===== src/rtl/step_clock_gen_if.sv =====
`default_nettype none
// ---------------------------------------------------------------------------
// step_clock_gen_if : control/status bundle for step_clock_gen
// Rev 1.0
// ---------------------------------------------------------------------------
interface step_clock_gen_if #(
  parameter int CHANNELS   = 2,
  parameter int CNT_WIDTH  = 26,
  parameter int TCNT_WIDTH = 16
);
  logic [1:0]                    mode;
  logic [CHANNELS*CNT_WIDTH-1:0] div;
  logic                          step_btn;
  logic [CHANNELS-1:0]           tick_en;
  logic [TCNT_WIDTH-1:0]         tick_count;
  logic                          running;
  logic [1:0]                    state;

  modport master (
    output mode, div, step_btn,
    input  tick_en, tick_count, running, state
  );

  modport slave (
    input  mode, div, step_btn,
    output tick_en, tick_count, running, state
  );
endinterface
`default_nettype wire


===== src/rtl/step_clock_gen.sv =====
`default_nettype none
// ---------------------------------------------------------------------------
// step_clock_gen : per-channel clock-enable ticks with FULL/DIV/STEP/HALT modes
// Rev 1.0
// ---------------------------------------------------------------------------
module step_clock_gen #(
  parameter int CHANNELS    = 2,
  parameter int CNT_WIDTH   = 26,
  parameter int SYNC_STAGES = 2,
  parameter int TCNT_WIDTH  = 16
) (
  input  logic            clk,
  input  logic            reset,
  step_clock_gen_if.slave bus
);

  typedef enum logic [1:0] {
    ST_FULL = 2'b00,
    ST_DIV  = 2'b01,
    ST_STEP = 2'b10,
    ST_HALT = 2'b11
  } state_t;

  state_t                 r_state;
  logic                   r_running;
  logic [CHANNELS-1:0]    r_tick;
  logic [TCNT_WIDTH-1:0]  r_tickCount;
  logic [SYNC_STAGES-1:0] r_sync;
  logic                   r_btnPrev;
  logic                   w_rise;
  logic [CHANNELS-1:0]    w_divTick;
  logic [CHANNELS-1:0]    w_nextTick;

  // The edge register keeps running in every state so a level that is
  // already high on entry to STEP never looks like a fresh press.
  always_ff @(posedge clk or negedge reset) begin
    if (!reset) begin
      r_sync    <= '0;
      r_btnPrev <= 1'b0;
    end else begin
      r_sync    <= {r_sync[SYNC_STAGES-2:0], bus.step_btn};
      r_btnPrev <= r_sync[SYNC_STAGES-1];
    end
  end

  assign w_rise = r_sync[SYNC_STAGES-1] & ~r_btnPrev;

  for (genvar i = 0; i < CHANNELS; i++) begin : g_chan
    logic [CNT_WIDTH-1:0] w_div;
    logic [CNT_WIDTH-1:0] r_cnt;
    logic                 w_terminal;

    assign w_div = bus.div[i*CNT_WIDTH +: CNT_WIDTH];
    // ">=" rather than "==" so a divisor shrunk below the count wraps at once.
    assign w_terminal   = (w_div <= CNT_WIDTH'(1)) || (r_cnt >= w_div - CNT_WIDTH'(1));
    assign w_divTick[i] = w_terminal;

    always_ff @(posedge clk or negedge reset) begin
      if (!reset) begin
        r_cnt <= '0;
      end else if (r_state == ST_FULL) begin
        r_cnt <= '0;
      end else if (r_state == ST_DIV) begin
        r_cnt <= w_terminal ? '0 : r_cnt + CNT_WIDTH'(1);
      end
    end
  end

  always_comb begin
    w_nextTick = '0;
    case (r_state)
      ST_FULL: w_nextTick = '1;
      ST_DIV:  w_nextTick = w_divTick;
      ST_STEP: w_nextTick = {CHANNELS{w_rise}};
      default: w_nextTick = '0;
    endcase
  end

  always_ff @(posedge clk or negedge reset) begin
    if (!reset) begin
      r_state     <= ST_HALT;
      r_running   <= 1'b0;
      r_tick      <= '0;
      r_tickCount <= '0;
    end else begin
      r_state     <= state_t'(bus.mode);
      r_running   <= (bus.mode == ST_FULL) || (bus.mode == ST_DIV);
      r_tick      <= w_nextTick;
      r_tickCount <= r_tickCount + TCNT_WIDTH'(w_nextTick[0]);
    end
  end

  assign bus.tick_en    = r_tick;
  assign bus.tick_count = r_tickCount;
  assign bus.running    = r_running;
  assign bus.state      = r_state;

endmodule
`default_nettype wire


===== src/flat_wrapper.sv =====
// flat-port wrapper written by rule: the top's interface ports become plain ports
module step_clock_gen_flat 
#(
  parameter int CHANNELS    = 2,
  parameter int CNT_WIDTH   = 26,
  parameter int SYNC_STAGES = 2,
  parameter int TCNT_WIDTH  = 16
)
  (clk, reset, bus_mode, bus_div, bus_step_btn, bus_tick_en, bus_tick_count, bus_running, bus_state);
  step_clock_gen_if #(.CHANNELS(CHANNELS), .CNT_WIDTH(CNT_WIDTH), .TCNT_WIDTH(TCNT_WIDTH)) bus_i ();
  input  logic clk;
  input  logic reset;
  input wire logic [$bits(bus_i.mode)-1:0] bus_mode;
  input wire logic [$bits(bus_i.div)-1:0] bus_div;
  input wire logic [$bits(bus_i.step_btn)-1:0] bus_step_btn;
  output wire logic [$bits(bus_i.tick_en)-1:0] bus_tick_en;
  output wire logic [$bits(bus_i.tick_count)-1:0] bus_tick_count;
  output wire logic [$bits(bus_i.running)-1:0] bus_running;
  output wire logic [$bits(bus_i.state)-1:0] bus_state;
  assign bus_i.mode = bus_mode;
  assign bus_i.div = bus_div;
  assign bus_i.step_btn = bus_step_btn;
  assign bus_tick_en = bus_i.tick_en;
  assign bus_tick_count = bus_i.tick_count;
  assign bus_running = bus_i.running;
  assign bus_state = bus_i.state;
  step_clock_gen #(.CHANNELS(CHANNELS), .CNT_WIDTH(CNT_WIDTH), .SYNC_STAGES(SYNC_STAGES), .TCNT_WIDTH(TCNT_WIDTH)) u_core (.clk(clk), .reset(reset), .bus(bus_i));
endmodule

===== config.mk =====
export PLATFORM = asap7
export DESIGN_NAME = step_clock_gen_flat
export DESIGN_NICKNAME = d
export VERILOG_FILES = /design/src/rtl/step_clock_gen_if.sv /design/src/rtl/step_clock_gen.sv /design/src/flat_wrapper.sv
export SDC_FILE = /design/constraint.sdc
export NUM_CORES = 1
export LEC_CHECK = 0
export ABC_AREA = 1
export BUFFER_PORTS_ARGS = -buffer_cell BUFx4_ASAP7_75t_R
export CAP_MARGIN = 20
export CORE_MARGIN = 1
export CORE_UTILIZATION = 60
export CORNER = TC
export DETAILED_ROUTE_END_ITERATION = 12
export PLACE_DENSITY = 0.78
export SETUP_SLACK_MARGIN = 15.0
export SYNTH_ARGS = -nofsm -noshare
export SYNTH_HDL_FRONTEND = slang
export SYNTH_SLANG_ARGS = --single-unit
export TNS_END_PERCENT = 5

===== constraint.sdc =====
# times in ps, capacitances in fF
create_clock -name clk -period 1290 [get_ports clk]
set_input_delay 129 -clock clk [delete_from_list [all_inputs] [get_ports clk]]
set_output_delay 129 -clock clk [all_outputs]
set_load 0.5 [all_outputs]

===== asap7_excerpts/config.mk =====
# Excerpt of asap7/config.mk
# The design's config.mk overrides what is set with ?=.
export DONT_USE_CELLS          = *x1p*_ASAP7* *xp*_ASAP7*
export DONT_USE_CELLS          += SDF* ICG*
export IO_PLACER_H             ?= M4
export IO_PLACER_V             ?= M5
export PLACE_DENSITY ?= 0.60
export MIN_ROUTING_LAYER       ?= M2
export MIN_CLK_ROUTING_LAYER   ?= M4
export MAX_ROUTING_LAYER       ?= M7

===== asap7_excerpts/tech.lef =====
# Excerpt of asap7/lef/asap7_tech_1x_201209.lef
LAYER M1
  TYPE ROUTING ;
  DIRECTION VERTICAL ;
  PITCH 0.036 ;
  WIDTH 0.018 ;
END M1
LAYER M2
  TYPE ROUTING ;
  DIRECTION HORIZONTAL ;
  WIDTH 0.018 ;
  PITCH 0.045 0.036 ;
END M2
LAYER M3
  TYPE ROUTING ;
  DIRECTION VERTICAL ;
  PITCH 0.036 ;
  WIDTH 0.018 ;
END M3
LAYER M4
  TYPE ROUTING ;
  DIRECTION HORIZONTAL ;
  PITCH 0.048 ;
  WIDTH 0.024 ;
END M4
LAYER M5
  TYPE ROUTING ;
  DIRECTION VERTICAL ;
  PITCH 0.048 ;
  WIDTH 0.024 ;
END M5
LAYER M6
  TYPE ROUTING ;
  DIRECTION HORIZONTAL ;
  PITCH 0.064 ;
  WIDTH 0.032 ;
END M6
LAYER M7
  TYPE ROUTING ;
  DIRECTION VERTICAL ;
  PITCH 0.064 ;
  WIDTH 0.032 ;
  TYPE ROUTING ;
  DIRECTION VERTICAL ;
END M7
# Excerpt of asap7/lef/asap7sc7p5t_28_R_1x_220121a.lef
SITE asap7sc7p5t
  CLASS CORE ;
  SIZE 0.054 BY 0.270 ;
END asap7sc7p5t

===== asap7_excerpts/setRC.tcl =====
# Excerpt of asap7/setRC.tcl
# Resistance in kohm and capacitance in fF, per um of wire. Final timing uses extracted values instead.
set_layer_rc -layer M2 -resistance 4.62311E-02 -capacitance 1.84542E-01
set_layer_rc -layer M3 -resistance 3.63251E-02 -capacitance 1.53955E-01
set_layer_rc -layer M4 -resistance 2.03083E-02 -capacitance 1.89434E-01
set_layer_rc -layer M5 -resistance 1.93005E-02 -capacitance 1.71593E-01
set_layer_rc -layer M6 -resistance 1.18619E-02 -capacitance 1.76146E-01
set_layer_rc -layer M7 -resistance 1.25311E-02 -capacitance 1.47030E-01
set_wire_rc -signal -resistance 3.23151E-02 -capacitance 1.73323E-01
set_wire_rc -clock -resistance 5.13971E-02 -capacitance 1.44549E-01

===== asap7_excerpts/cells.lib =====
/* Parts of the Liberty data used for synthesis and timing (excerpt, values as in the source).
   Cells: for some kinds of gate, the type with the most instances after synthesis of run 1. It also
   covers part of the worst setup path after synthesis of run 1. Delay tables are given for some
   arcs of that path, cut to the rows and columns near its slews and loads. Further tables are
   examples, with their first few index points only. All files have the units and conditions of the
   first. Other cells, attributes and tables are omitted. */
/* asap7/lib/NLDM/asap7sc7p5t_AO_RVT_TT_nldm_211120.lib.gz */
library (asap7sc7p5t_AO_RVT_TT_nldm_211120) {
  delay_model : table_lookup;
  capacitive_load_unit (1,ff);
  leakage_power_unit : "1pW";
  time_unit : "1ps";
  voltage_unit : "1V";
  nom_temperature : 25;
  nom_voltage : 0.7;
  operating_conditions (PVT_0P7V_25C) {
    process : 1;
    temperature : 25;
    voltage : 0.7;
  }
  lu_table_template (delay_template_7x7_x1) {
    variable_1 : input_net_transition;
    variable_2 : total_output_net_capacitance;
  }
  cell (AOI21x1_ASAP7_75t_R) {
    area : 0.11664;
    leakage_power () {
      value : 126.959;
    }
    pin (Y) {
      direction : output;
      function : "(!A1 * !B) + (!A2 * !B)";
      max_capacitance : 23.04;
      timing () {
        related_pin : "A1";
        timing_sense : negative_unate;
        timing_type : combinational;
        cell_rise (delay_template_7x7_x1) {
          index_1 ("5, 10, 20");
          index_2 ("0.36, 0.72, 1.44");
          values ( \
            "8.22399, 9.76198, 12.7172", \
            "9.4793, 11.0027, 13.9756", \
            "11.3523, 13.1862, 16.4899" \
          );
        }
      }
    }
    pin (A1) {
      direction : input;
      capacitance : 1.11252;
    }
    pin (A2) {
      direction : input;
      capacitance : 0.963289;
    }
    pin (B) {
      direction : input;
      capacitance : 1.13437;
    }
  }
}
/* asap7/lib/NLDM/asap7sc7p5t_INVBUF_RVT_TT_nldm_220122.lib.gz */
library (asap7sc7p5t_INVBUF_RVT_TT_nldm_211120) {
  lu_table_template (delay_template_7x7_x1) {
    variable_1 : input_net_transition;
    variable_2 : total_output_net_capacitance;
  }
  cell (BUFx6f_ASAP7_75t_R) {
    area : 0.1458;
    pin (Y) {
      direction : output;
      function : "A";
      max_capacitance : 184.32;
      timing () {
        related_pin : "A";
        timing_sense : positive_unate;
        timing_type : combinational;
        cell_fall (delay_template_7x7_x1) {
          index_1 ("20, 40, 80, 160");
          index_2 ("2.88, 5.76, 11.52");
          values ( \
            "21.2604, 23.4789, 27.2467", \
            "27.2737, 29.6023, 33.501", \
            "35.5785, 38.1133, 42.1747", \
            "46.8189, 49.6562, 54.0969" \
          );
        }
      }
    }
    pin (A) {
      direction : input;
      capacitance : 1.20287;
    }
  }
  cell (INVx1_ASAP7_75t_R) {
    area : 0.04374;
    leakage_power () {
      value : 51.1588;
    }
    pin (Y) {
      direction : output;
      function : "!A";
      max_capacitance : 46.08;
    }
    pin (A) {
      direction : input;
      capacitance : 0.619928;
    }
  }
  cell (INVx2_ASAP7_75t_R) {
    area : 0.05832;
    pin (Y) {
      direction : output;
      function : "!A";
      max_capacitance : 92.16;
      timing () {
        related_pin : "A";
        timing_sense : negative_unate;
        timing_type : combinational;
        cell_fall (delay_template_7x7_x1) {
          index_1 ("5, 10, 20, 40");
          index_2 ("1.44, 2.88");
          values ( \
            "5.72438, 8.12161", \
            "7.30973, 9.83937", \
            "9.59509, 12.9774", \
            "12.5998, 17.2747" \
          );
        }
      }
    }
    pin (A) {
      direction : input;
      capacitance : 1.19281;
    }
  }
}
/* asap7/lib/NLDM/asap7sc7p5t_OA_RVT_TT_nldm_211120.lib.gz */
library (asap7sc7p5t_OA_RVT_TT_nldm_211120) {
  lu_table_template (delay_template_7x7_x1) {
    variable_1 : input_net_transition;
    variable_2 : total_output_net_capacitance;
  }
  cell (OAI21x1_ASAP7_75t_R) {
    area : 0.11664;
    pin (Y) {
      direction : output;
      function : "(!A1 * !A2) + (!B)";
      max_capacitance : 46.08;
      timing () {
        related_pin : "A2";
        timing_sense : negative_unate;
        timing_type : combinational;
        cell_rise (delay_template_7x7_x1) {
          index_1 ("10, 20");
          index_2 ("0.72, 1.44, 2.88, 5.76, 11.52");
          values ( \
            "11.6909, 14.5349, 20.1832, 31.3675, 53.6559", \
            "14.1583, 17.2087, 22.8561, 34.0502, 56.3046" \
          );
        }
      }
    }
    pin (A1) {
      direction : input;
      capacitance : 1.1124;
    }
    pin (A2) {
      direction : input;
      capacitance : 0.952497;
    }
    pin (B) {
      direction : input;
      capacitance : 1.25069;
    }
  }
}
/* asap7/lib/NLDM/asap7sc7p5t_SEQ_RVT_TT_nldm_220123.lib */
library (asap7sc7p5t_SEQ_RVT_TT_nldm_220123) {
  power_lut_template (passive_power_template_7x1) {
    variable_1 : input_transition_time;
  }
  cell (DFFASRHQNx1_ASAP7_75t_R) {
    area : 0.37908;
    leakage_power () {
      value : 288.555;
    }
    pin (QN) {
      direction : output;
      function : "IQN";
      max_capacitance : 46.08;
    }
    pin (CLK) {
      direction : input;
      capacitance : 0.462899;
      internal_power () {
        when : "(!D * !RESETN * !SETN * !QN)";
        rise_power (passive_power_template_7x1) {
          index_1 ("5, 10");
          values ( \
            "0.267014, 0.264108" \
          );
        }
      }
    }
    pin (D) {
      direction : input;
      capacitance : 0.561679;
    }
    pin (RESETN) {
      direction : input;
      capacitance : 0.73979;
    }
    pin (SETN) {
      direction : input;
      capacitance : 1.07945;
    }
    ff (IQN,IQNN) {
      clear : "!SETN";
      clocked_on : "CLK";
      next_state : "!D";
      preset : "!RESETN";
    }
  }
}
/* asap7/lib/NLDM/asap7sc7p5t_SIMPLE_RVT_TT_nldm_211120.lib.gz */
library (asap7sc7p5t_SIMPLE_RVT_TT_nldm_211120) {
  lu_table_template (delay_template_7x7_x1) {
    variable_1 : input_net_transition;
    variable_2 : total_output_net_capacitance;
  }
  cell (NAND2x1_ASAP7_75t_R) {
    area : 0.08748;
    leakage_power () {
      value : 91.2355;
    }
    pin (Y) {
      direction : output;
      function : "(!A) + (!B)";
      max_capacitance : 46.08;
    }
    pin (A) {
      direction : input;
      capacitance : 0.990183;
    }
    pin (B) {
      direction : input;
      capacitance : 0.990331;
    }
  }
  cell (NAND2x2_ASAP7_75t_R) {
    area : 0.1458;
    pin (Y) {
      direction : output;
      function : "(!A) + (!B)";
      max_capacitance : 92.16;
      timing () {
        related_pin : "B";
        timing_sense : negative_unate;
        timing_type : combinational;
        cell_rise (delay_template_7x7_x1) {
          index_1 ("20, 40");
          index_2 ("1.44, 2.88");
          values ( \
            "13.4508, 16.9193", \
            "17.9853, 22.6464" \
          );
        }
      }
    }
    pin (A) {
      direction : input;
      capacitance : 1.92205;
    }
    pin (B) {
      direction : input;
      capacitance : 2.03952;
    }
  }
  cell (NOR2x1_ASAP7_75t_R) {
    area : 0.08748;
    leakage_power () {
      value : 82.0628;
    }
    pin (Y) {
      direction : output;
      function : "(!A * !B)";
      max_capacitance : 46.08;
    }
    pin (A) {
      direction : input;
      capacitance : 1.00136;
    }
    pin (B) {
      direction : input;
      capacitance : 1.01718;
    }
  }
  cell (NOR2x2_ASAP7_75t_R) {
    area : 0.1458;
    pin (Y) {
      direction : output;
      function : "(!A * !B)";
      max_capacitance : 92.16;
      timing () {
        related_pin : "A";
        timing_sense : negative_unate;
        timing_type : combinational;
        cell_rise (delay_template_7x7_x1) {
          index_1 ("10, 20, 40");
          index_2 ("1.44, 2.88, 5.76");
          values ( \
            "10.9319, 13.8412, 19.5567", \
            "13.3093, 16.5588, 22.3175", \
            "16.4824, 20.3832, 27.1956" \
          );
        }
      }
    }
    pin (A) {
      direction : input;
      capacitance : 1.93079;
    }
    pin (B) {
      direction : input;
      capacitance : 2.05083;
    }
  }
  cell (NOR3x2_ASAP7_75t_R) {
    area : 0.2916;
    pin (Y) {
      direction : output;
      function : "(!A * !B * !C)";
      max_capacitance : 92.16;
      timing () {
        related_pin : "A";
        timing_sense : negative_unate;
        timing_type : combinational;
        cell_fall (delay_template_7x7_x1) {
          index_1 ("40, 80");
          index_2 ("2.88, 5.76, 11.52");
          values ( \
            "21.3755, 27.9257, 37.9333", \
            "28.3242, 36.9405, 50.3461" \
          );
        }
      }
    }
    pin (A) {
      direction : input;
      capacitance : 2.66285;
    }
    pin (B) {
      direction : input;
      capacitance : 2.60414;
    }
    pin (C) {
      direction : input;
      capacitance : 2.40228;
    }
  }
}

* Cells and area after synthesis of run 1, for the excerpt's cell types
** Instances and area
- INVx1 :: count 169, area 7.392 um^2
- NOR2x1 :: count 121, area 10.585 um^2
- NAND2x1 :: count 97, area 8.486 um^2
- AOI21x1 :: count 92, area 10.731 um^2
- DFFASRHQNx1 :: count 76, area 28.810 um^2
- OAI21x1 :: count 73, area 8.515 um^2
- NAND2x2 :: count 7, area 1.021 um^2
- NOR2x2 :: count 7, area 1.021 um^2
- BUFx6f :: count 4, area 0.583 um^2
- INVx2 :: count 3, area 0.175 um^2
- NOR3x2 :: count 1, area 0.292 um^2
- other types (24) :: count 295, area 35.590 um^2
- all cells :: count 945, area 113.199 um^2

* Slew, load and delay along the worst setup path after synthesis of run 1
Ideal clock, no wire load.
** Start of the path
- Path kind :: input to register
- Input arrival :: 129.0 ps
** Arcs
- BUFx6f :: pins A->Y, edges rise->rise, input slew 0.0 ps, load capacitance 6.52 fF, arc delay 15.9 ps, output arrival 144.9 ps
- NOR2x2 :: pins A->Y, edges rise->fall, input slew 13.8 ps, load capacitance 6.85 fF, arc delay 20.9 ps, output arrival 165.8 ps
- NAND2x2 :: pins A->Y, edges fall->rise, input slew 29.0 ps, load capacitance 6.17 fF, arc delay 28.8 ps, output arrival 194.6 ps
- NOR2x2 :: pins A->Y, edges rise->fall, input slew 36.8 ps, load capacitance 13.16 fF, arc delay 39.4 ps, output arrival 234.0 ps
- BUFx6f :: pins A->Y, edges fall->fall, input slew 52.9 ps, load capacitance 10.27 fF, arc delay 35.4 ps, output arrival 269.4 ps
- AOI21x1 :: pins A2->Y, edges fall->rise, input slew 17.7 ps, load capacitance 2.92 fF, arc delay 22.4 ps, output arrival 291.7 ps
- NOR2x1 :: pins B->Y, edges rise->fall, input slew 33.3 ps, load capacitance 2.51 fF, arc delay 22.5 ps, output arrival 314.2 ps
- NAND2x1 :: pins B->Y, edges fall->rise, input slew 28.8 ps, load capacitance 0.96 fF, arc delay 16.6 ps, output arrival 330.9 ps
- AOI21x1 :: pins A2->Y, edges rise->fall, input slew 23.8 ps, load capacitance 1.95 fF, arc delay 15.6 ps, output arrival 346.5 ps
- NAND2x1 :: pins B->Y, edges fall->rise, input slew 22.0 ps, load capacitance 1.73 fF, arc delay 18.6 ps, output arrival 365.1 ps
- INVx1 :: pins A->Y, edges rise->fall, input slew 22.9 ps, load capacitance 1.11 fF, arc delay 12.4 ps, output arrival 377.5 ps
- AOI21x1 :: pins A1->Y, edges fall->rise, input slew 13.3 ps, load capacitance 1.02 fF, arc delay 13.0 ps, output arrival 390.5 ps
- NOR2x1 :: pins B->Y, edges rise->fall, input slew 17.4 ps, load capacitance 0.95 fF, arc delay 11.9 ps, output arrival 402.5 ps
- OAI21x1 :: pins A2->Y, edges fall->rise, input slew 13.6 ps, load capacitance 0.96 fF, arc delay 13.6 ps, output arrival 416.0 ps
- AOI21x1 :: pins A2->Y, edges rise->fall, input slew 17.6 ps, load capacitance 0.95 fF, arc delay 11.2 ps, output arrival 427.3 ps
- OAI21x1 :: pins A2->Y, edges fall->rise, input slew 13.0 ps, load capacitance 7.11 fF, arc delay 37.4 ps, output arrival 464.7 ps
- NOR3x2 :: pins A->Y, edges rise->fall, input slew 67.9 ps, load capacitance 4.93 fF, arc delay 31.9 ps, output arrival 496.6 ps
- NAND2x2 :: pins B->Y, edges fall->rise, input slew 33.6 ps, load capacitance 2.16 fF, arc delay 18.7 ps, output arrival 515.2 ps
- INVx2 :: pins A->Y, edges rise->fall, input slew 20.0 ps, load capacitance 1.93 fF, arc delay 10.7 ps, output arrival 526.0 ps
- NOR2x2 :: pins A->Y, edges fall->rise, input slew 11.3 ps, load capacitance 0.56 fF, arc delay 9.4 ps, output arrival 535.4 ps
** End of the path
- Arrival time :: 535.4 ps
- Data required time :: 1269.1 ps
- Setup slack :: 733.7 ps

==> results.md, run 1 <==
* Outcome: finished clean
* CTS tree: built
* Tot Pwr at ~170 uW
* Pwr Density at approximately 1300 nW/um2
* Post-synthesis xor/xnor area fraction at a little under 9%
* First-pass GRT wire length at 3.298 mm
* CTS max path bufs at 2
* Io pins at ~80
* Post-layout min period at roughly 600 ps
* Hold endpoint: u_core.r_sync[1]$_DFF_PN0_
* Cts hold-fix bufs at 0
* Routed via count at 7,904
* Syn. warnings at 1
* Max_cap viols at 0
* Cell count of the worst reg-to-reg path at 7
* WHS at approximately 44 ps
* Cell count after synthesis at 945
* Arr. time, crit path at ~640 ps
* Die height at around 16 um
* Critical path class: in2reg
* Worst hold path stage count at 1
* Cell Rows at 50
* Maximum VDD drop at around 0.61 mV
* Sink Count at 76
* Worst hold path class: reg2reg
* Initial DRC Count at around 120
* Final nets at ~1.1k
* Routing usage on M2 at approximately 22%
* Slew Limit Fails at 0
* Seq/Total Area, Yosys at about 25%
* Total leakage power at about 94 nW
* Core area at roughly 180 um2
* Post-DR vias/cell at 6.614
* Grt ovf at 0
* WP data required at 1334 ps
* Area share of fa/ha/maj cells after synthesis at less than 1%
* Cell area after technology mapping at around 110 um2
* Grt M4 use at between 2 and 3%
* Max Clock Freq at 1668 MHz
* Worst-margin pin slew at between 200 and 300 ps
* H-tree Lvls at 3
* Slowest-stage cell, CP: NAND2x2
* Reg-to-reg endpoint: u_core.bus.tick_count[11]$_DFF_PN0_
* CP cell instances: BUFx4, NOR2x2, NAND2x2, NOR2x2, NAND2x2, OAI21x1, NAND2x2, NOR2x1, OAI21x1, NOR3x1, NAND2x1, AOI21x1, OAI21x1, NAND2x2, AO21x1, AOI21x1
* GRT Total Usage at about a tenth
* RR Startpoint: u_core.bus.state[1]$_DFF_PN1_
* Mean Syn Cell Area at around 0.12 um2
* Vias in the first global route at about 7.6k
* Clk slew on worst S/H paths at 25 ps
* Hold path start: u_core.r_sync[0]$_DFF_PN0_
* Post-Route WL at 1.947 mm
* Largest family of logic cells by synthesized area: simple AND/OR/NAND/NOR gates
* CP Max Fanout at 18
* Slowest stage delay, CP at roughly 63 ps
* Root buffer cell: BUFx4
* Worst slew margin at a little under a fifth
* Final Hold Vio Count at 0
* Die area at ~250 um2
* R2R setup slack at just over 800 ps
* Delay-heaviest family, CP: simple AND/OR/NAND/NOR gates
* Skew final at ~4.5 ps
* Post_cts resized at 0
* Ys async rst share at between 90% and 100%
* RSZ-0062 raised after global routing: false
* Nature of the critical path startpoint: input port
* Final worst path period share at a little under half
* Die X at roughly 16 um
* Compound-Gate Fraction of Synth Area at about 22%
* Final setup vio count at 0
* Beginning of the critical path: bus_div[0]
* Remaining DRCs at 0
* Design Area, Final at 127.4 um2
* DP Area at around 130 um2
* Drt pass-1 iters at 3
* Starting Density at between 60% and 70%
* CP dominant cell by count: NAND2x2
* Inserted Clock Buffers at 9
* Synth Flop Type: DFFASRHQNx1
* I/O Buffers at a little under 80
* Clock Latency Late Sink at around 65 ps
* Gr busiest metal: M2
* Hpwl dp at approximately 1.6 mm
* WL/cell at 1.629 um
* Setup TNS at 0 ps
* Distinct cell type count after synthesis at 35
* Global-route M3 utilization at between 20 and 25%
* Final GP Congestion at 0.5681
* Fraction of layout cells with a size suffix above 1 at around a fifth
* Largest net degree at the start of global routing at 77
* Area growth from synthesis to final layout at 12.58%
* CP Capture Type: flop
* Post-CTS setup repair buffer count at 0
* Post-route ant nets at 0
* #FFs+latches synth at between 70 and 80
* Crit path buffers/inverters at 1
* ANT cells at 0
* Simple-Gate Fraction of Synth Area at approximately a third
worst max-delay path by stage:
stage	endpoint	slack (ps)	depth (start not counted)
after floorplan	u_core.bus.tick_count[13]$_DFF_PN0_	734	20
after global placement	u_core.g_chan[0].r_cnt[8]$_DFFE_PN0P_	636	16
after detailed placement	u_core.g_chan[0].r_cnt[6]$_DFFE_PN0P_	625	16
after CTS	u_core.g_chan[0].r_cnt[6]$_DFFE_PN0P_	698	16
after global routing	u_core.g_chan[0].r_cnt[6]$_DFFE_PN0P_	677	16
final	u_core.g_chan[0].r_cnt[6]$_DFFE_PN0P_	691	16
final cells by class:
| cell class | instances | area, um2 |
|---|---|---|
| inverter | 172 | 7.567 |
| clock inverter | 4 | 0.3499 |
| fill | 1088 | 56.99 |
| tap | 100 | 2.916 |
| timing repair buffer | 78 | 7.946 |
| tie | 76 | 3.324 |
| sequential | 76 | 28.81 |
| clock buffer | 12 | 1.502 |
| multi-input combinational | 677 | 75.03 |
stage by stage:
stage / std cells / setup slack (ps) / utilization, %
2_1_floorplan: 1020 / 733.7 / -
3_3_place_gp: 1179 / 635.8 / 68.09
3_5_place_dp: 1179 / 625.4 / 68.09
6_report: 1195 / 690.6 / 69.10
5_1_grt: 1195 / 677.2 / 69.10
4_1_cts: 1195 / 697.6 / 69.10
layout by cell type, fill, tap and decap left out, drive strengths merged, types with 4 or more instances in the layout:
cell type / synthesis / final
NOR3: 25 / 25
OR4: 7 / 7
AND4: 11 / 11
AND3: 39 / 39
OR2: 4 / 4
OA21: 14 / 14
AND2: 28 / 28
NOR2: 128 / 128
AO21: 35 / 35
MAJ: 5 / 5
NAND2: 104 / 104
AND5: 5 / 5
AOI211: 4 / 4
OAI21: 73 / 73
OR3: 9 / 9
DFFASRHQN: 76 / 76
XOR2: 61 / 61
AOI21: 92 / 92
TIEHI: 1 / 76
NAND3: 27 / 27
INV: 172 / 176
BUF: 19 / 90
flip-flops by register name, indices dropped and copies added, names as in the netlist:
name / flops
u_core.bus.tick_en: 2
u_core.bus.tick_count: 16
u_core.g_chan.r_cnt: 52
u_core.r_btnPrev: 1
u_core.r_sync: 2
u_core.bus.state: 2
u_core.bus.running: 1
power by group:
group | total (mW) | switching (mW) | leakage, nW | internal (mW)
combinational | 0.0620 | 0.0334 | 80.0 | 0.0284
sequential | 0.0589 | 0.00562 | 11.5 | 0.0533
clock | 0.0488 | 0.0257 | 2.34 | 0.0232
total | 0.170 | 0.0647 | 93.8 | 0.105
kinds of logic after synthesis:
family,count (synthesis)
compound gates,222
xor+xnor,63
other cells,1
flops,76
fa+ha+maj,5
simple gates,387
buf+inv,191
cells in the mapped netlist, types with 2 or more instances:
cell         count  area, um2
AND5x1           5     0.5832
MAJx2            5     0.6561
AOI211x1         4     0.6998
AND4x1          11      1.123
OR4x1            7     0.7144
XNOR2x2          2     0.3208
XOR2x2          60      9.623
NAND3x2          2     0.5832
OR2x2            4     0.3499
NOR3x1          24      3.849
DFFASRHQNx1     76      28.81
OA21x2          14      1.429
INVx1          169      7.392
BUFx2           10     0.7290
NOR2x2           7      1.021
OA211x2          2     0.2333
AND2x2          27      2.362
NOR2x1         121      10.59
BUFx3            5     0.4374
BUFx6f           4     0.5832
NAND3x1         25      4.010
AOI21x1         92      10.73
OR3x1            9     0.7873
AND3x1          39      3.412
INVx2            3     0.1750
OAI21x1         73      8.515
AO21x1          35      3.062
NAND2x2          7      1.021
NAND2x1         97      8.486
routing by layer:
metal / vias to the layer above / routed length, um
M7: - / 0
M5: 0 / 44
M3: 299 / 1013
M6: 0 / 0
M4: 54 / 130
M2: 4309 / 758
M1: 3242 / -
Power figures use the tool's default switching activity.
==> run 2, diff against run 1 <==
- CORE_UTILIZATION: 60 -> 55
- PLACE_DENSITY: 0.78 -> 0.75
- clock period: 1290 -> 540 ps (I/O delays scaled with it)
==> results.md, run 2 (same netlist as run 1, synthesis figures left out) <==
* H-tree Lvls at 3
* Slowest-stage cell, CP: AOI21x1
* Routed via count at between 7k and 8k
* CTS max path bufs at 2
* CP cell instances: BUFx4, NOR2x2, NAND2x1, NOR2x2, NAND2x2, NOR2x1, NAND2x2, NOR2x1, INVx2, NAND3x1, AOI21x1, NAND2x1, AOI21x1, OAI21x1, AOI21x1, NAND3x1, XOR2x2
* Routed length on M3 at 1.019 mm
* Slew Limit Fails at 0
* Slowest stage delay, CP at approximately 42 ps
* Post-CTS setup repair buffer count at 0
* Worst Setup Slack, final at between 70 and 80 ps
* RSZ-0062 raised after global routing: false
* Post-Route WL at roughly 2 mm
* Pwr Density at about 3100 nW/um2
* Starting Density at a little under three fifths
* Number of flip-flops in the largest register at 52
* Fraction of layout cells with a size suffix above 1 at between 20 and 25%
* ANT cells at 0
* GRT Total Usage at a little under a tenth
* Max Clock Freq at roughly 2200 MHz
* Total leakage power at approximately 97 nW
* Clk slew on worst S/H paths at between 20 and 25 ps
* Grt M4 use at under 10%
* CP dominant cell by count: AOI21x1
* Drt pass-1 iters at 4
* Worst-margin pin slew at about 220 ps
* Commonest non-fill, non-tap cells in the layout: INVx1 (169), NOR2x1 (121), NAND2x1 (97), AOI21x1 (92), BUFx4 (86)
* Die height at 16.35 um
* Post_cts resized at 0
* Final GP Congestion at ~0.56
* Clock Latency Late Sink at about 63 ps
* WL/cell at about 1.6 um
* Cell count of the worst reg-to-reg path at 12
* Remaining DRCs at 0
* Critical path class: in2reg
* Setup WS pre-CTS at 14.65 ps
* Io pins at between 70 and 80
* Global-route M3 utilization at 19.83%
* Vias in the first global route at 7,585
* Tot Pwr at between 300 and 400 uW
* Post-DR vias/cell at roughly 6.5
* RR Startpoint: u_core.g_chan[0].r_cnt[4]$_DFFE_PN0P_
* Final Hold Vio Count at 0
* Worst hold path class: in2async
* R2R setup slack at 83 ps
* Inst Count DP at 1,199
* Multi-input logic area at between 70 and 80 um2
* Inserted Clock Buffers at 9
* Cts hold-fix bufs at 3
* Arr. time, crit path at between 500 and 600 ps
* Final nets at 1,166
* Area growth from synthesis to final layout at 14.04%
* Crit path buffers/inverters at 2
* Outcome: finished clean
* Gr busiest metal: M2
* CP Max Fanout at 9
* Max_cap viols at 0
* Routing usage on M2 at between 20 and 25%
* Die area at roughly 270 um2
* Grt ovf at 0
* WP data required at slightly below 600 ps
* Sink Count at 76
* Largest net degree at the start of global routing at 77
* CTS tree: built
* Initial DRC Count at 120
* Post-route ant nets at 0
* Most common cell after layout, fill and taps aside: INVx1
* Nature of the critical path startpoint: input port
* Setup TNS at 0 ps
* Final worst path period share at about 85%
* First-pass GRT wire length at between 3 and 4 mm
* Die X at between 15 and 20 um
* Delay-heaviest family, CP: simple AND/OR/NAND/NOR gates
* Non-Filler Instances at ~1.2k
* DRT M2 WL at roughly 800 um
* Hpwl dp at about 1.7 mm
* Wire length on M4 at 143 um
* Layout fillers at between 1k and 1.5k
* Sequential cell area at 28.81 um2
* Core area at around 200 um2
* Worst slew margin at ~33%
* Register name with the most flops: u_core.g_chan.r_cnt
* CP Capture Type: flop
* Reg-to-reg endpoint: u_core.g_chan[0].r_cnt[24]$_DFFE_PN0P_
* I/O Buffers at between 70 and 80
* Cell Rows at 52
* Skew final at around 4.0 ps
* Post-layout min period at about 460 ps
* Maximum VDD drop at roughly 1.4 mV
* Final setup vio count at 0
* Root buffer cell: BUFx4
-- run 2: cell count changes in the layout (fill, tap and decap cells not counted), sizes merged --
cell / delta
BUF: +19
INV: -1
-- run 2: cell type report --
class / count / area share, %
tie: 76 / 2.575
timing repair buffer: 97 / 7.454
tap: 104 / 2.349
inverter: 172 / 5.862
clock buffer: 12 / 1.141
clock inverter: 3 / 0.1807
multi-input combinational: 677 / 58.12
sequential: 76 / 22.32
-- run 2: worst max-delay path by stage --
stage | startpoint | endpoint | slack [ps] | cells after the start
6_report | bus_div[8] | u_core.bus.tick_count[11]$_DFF_PN0_ | 79 | 17
5_1_grt | u_core.g_chan[0].r_cnt[4]$_DFFE_PN0P_ | u_core.g_chan[0].r_cnt[24]$_DFFE_PN0P_ | 63 | 12
4_1_cts | bus_div[8] | u_core.bus.tick_count[11]$_DFF_PN0_ | 80 | 17
3_5_place_dp | bus_div[8] | u_core.bus.tick_count[11]$_DFF_PN0_ | 15 | 17
3_3_place_gp | bus_div[8] | u_core.bus.tick_count[11]$_DFF_PN0_ | 18 | 17
2_1_floorplan | bus_div[0] | u_core.bus.tick_count[13]$_DFF_PN0_ | 59 | 20
-- run 2: power by group --
group / internal, mW / switching (mW) / total, mW / leakage [nW]
Combinational: 0.0692 / 0.0799 / 0.149 / 83.1
Sequential: 0.127 / 0.0132 / 0.141 / 11.5
Clock: 0.0524 / 0.0575 / 0.110 / 2.11
-- run 2: routing by layer --
layer  vias to the layer above  share of wire [%]
M5                           0                1.9
M1                        3279                  -
M4                          50                7.1
M2                        4276                 40
M3                         274                 51
M6                           0                  0
M7                           -                  0
-- run 2: per-stage QoR --
| step | util, % | hold WS (ps) | cell area (um2) |
|---|---|---|---|
| final | 64.25 | 9.305 | 129.1 |
| after floorplan | - | 27.33 | 116.5 |
| after detailed placement | 63.29 | 47.63 | 127.2 |
| after global placement | 63.29 | 47.58 | 127.2 |
| after global routing | 64.25 | 10.79 | 129.1 |
| after CTS | 64.25 | 13.10 | 129.1 |
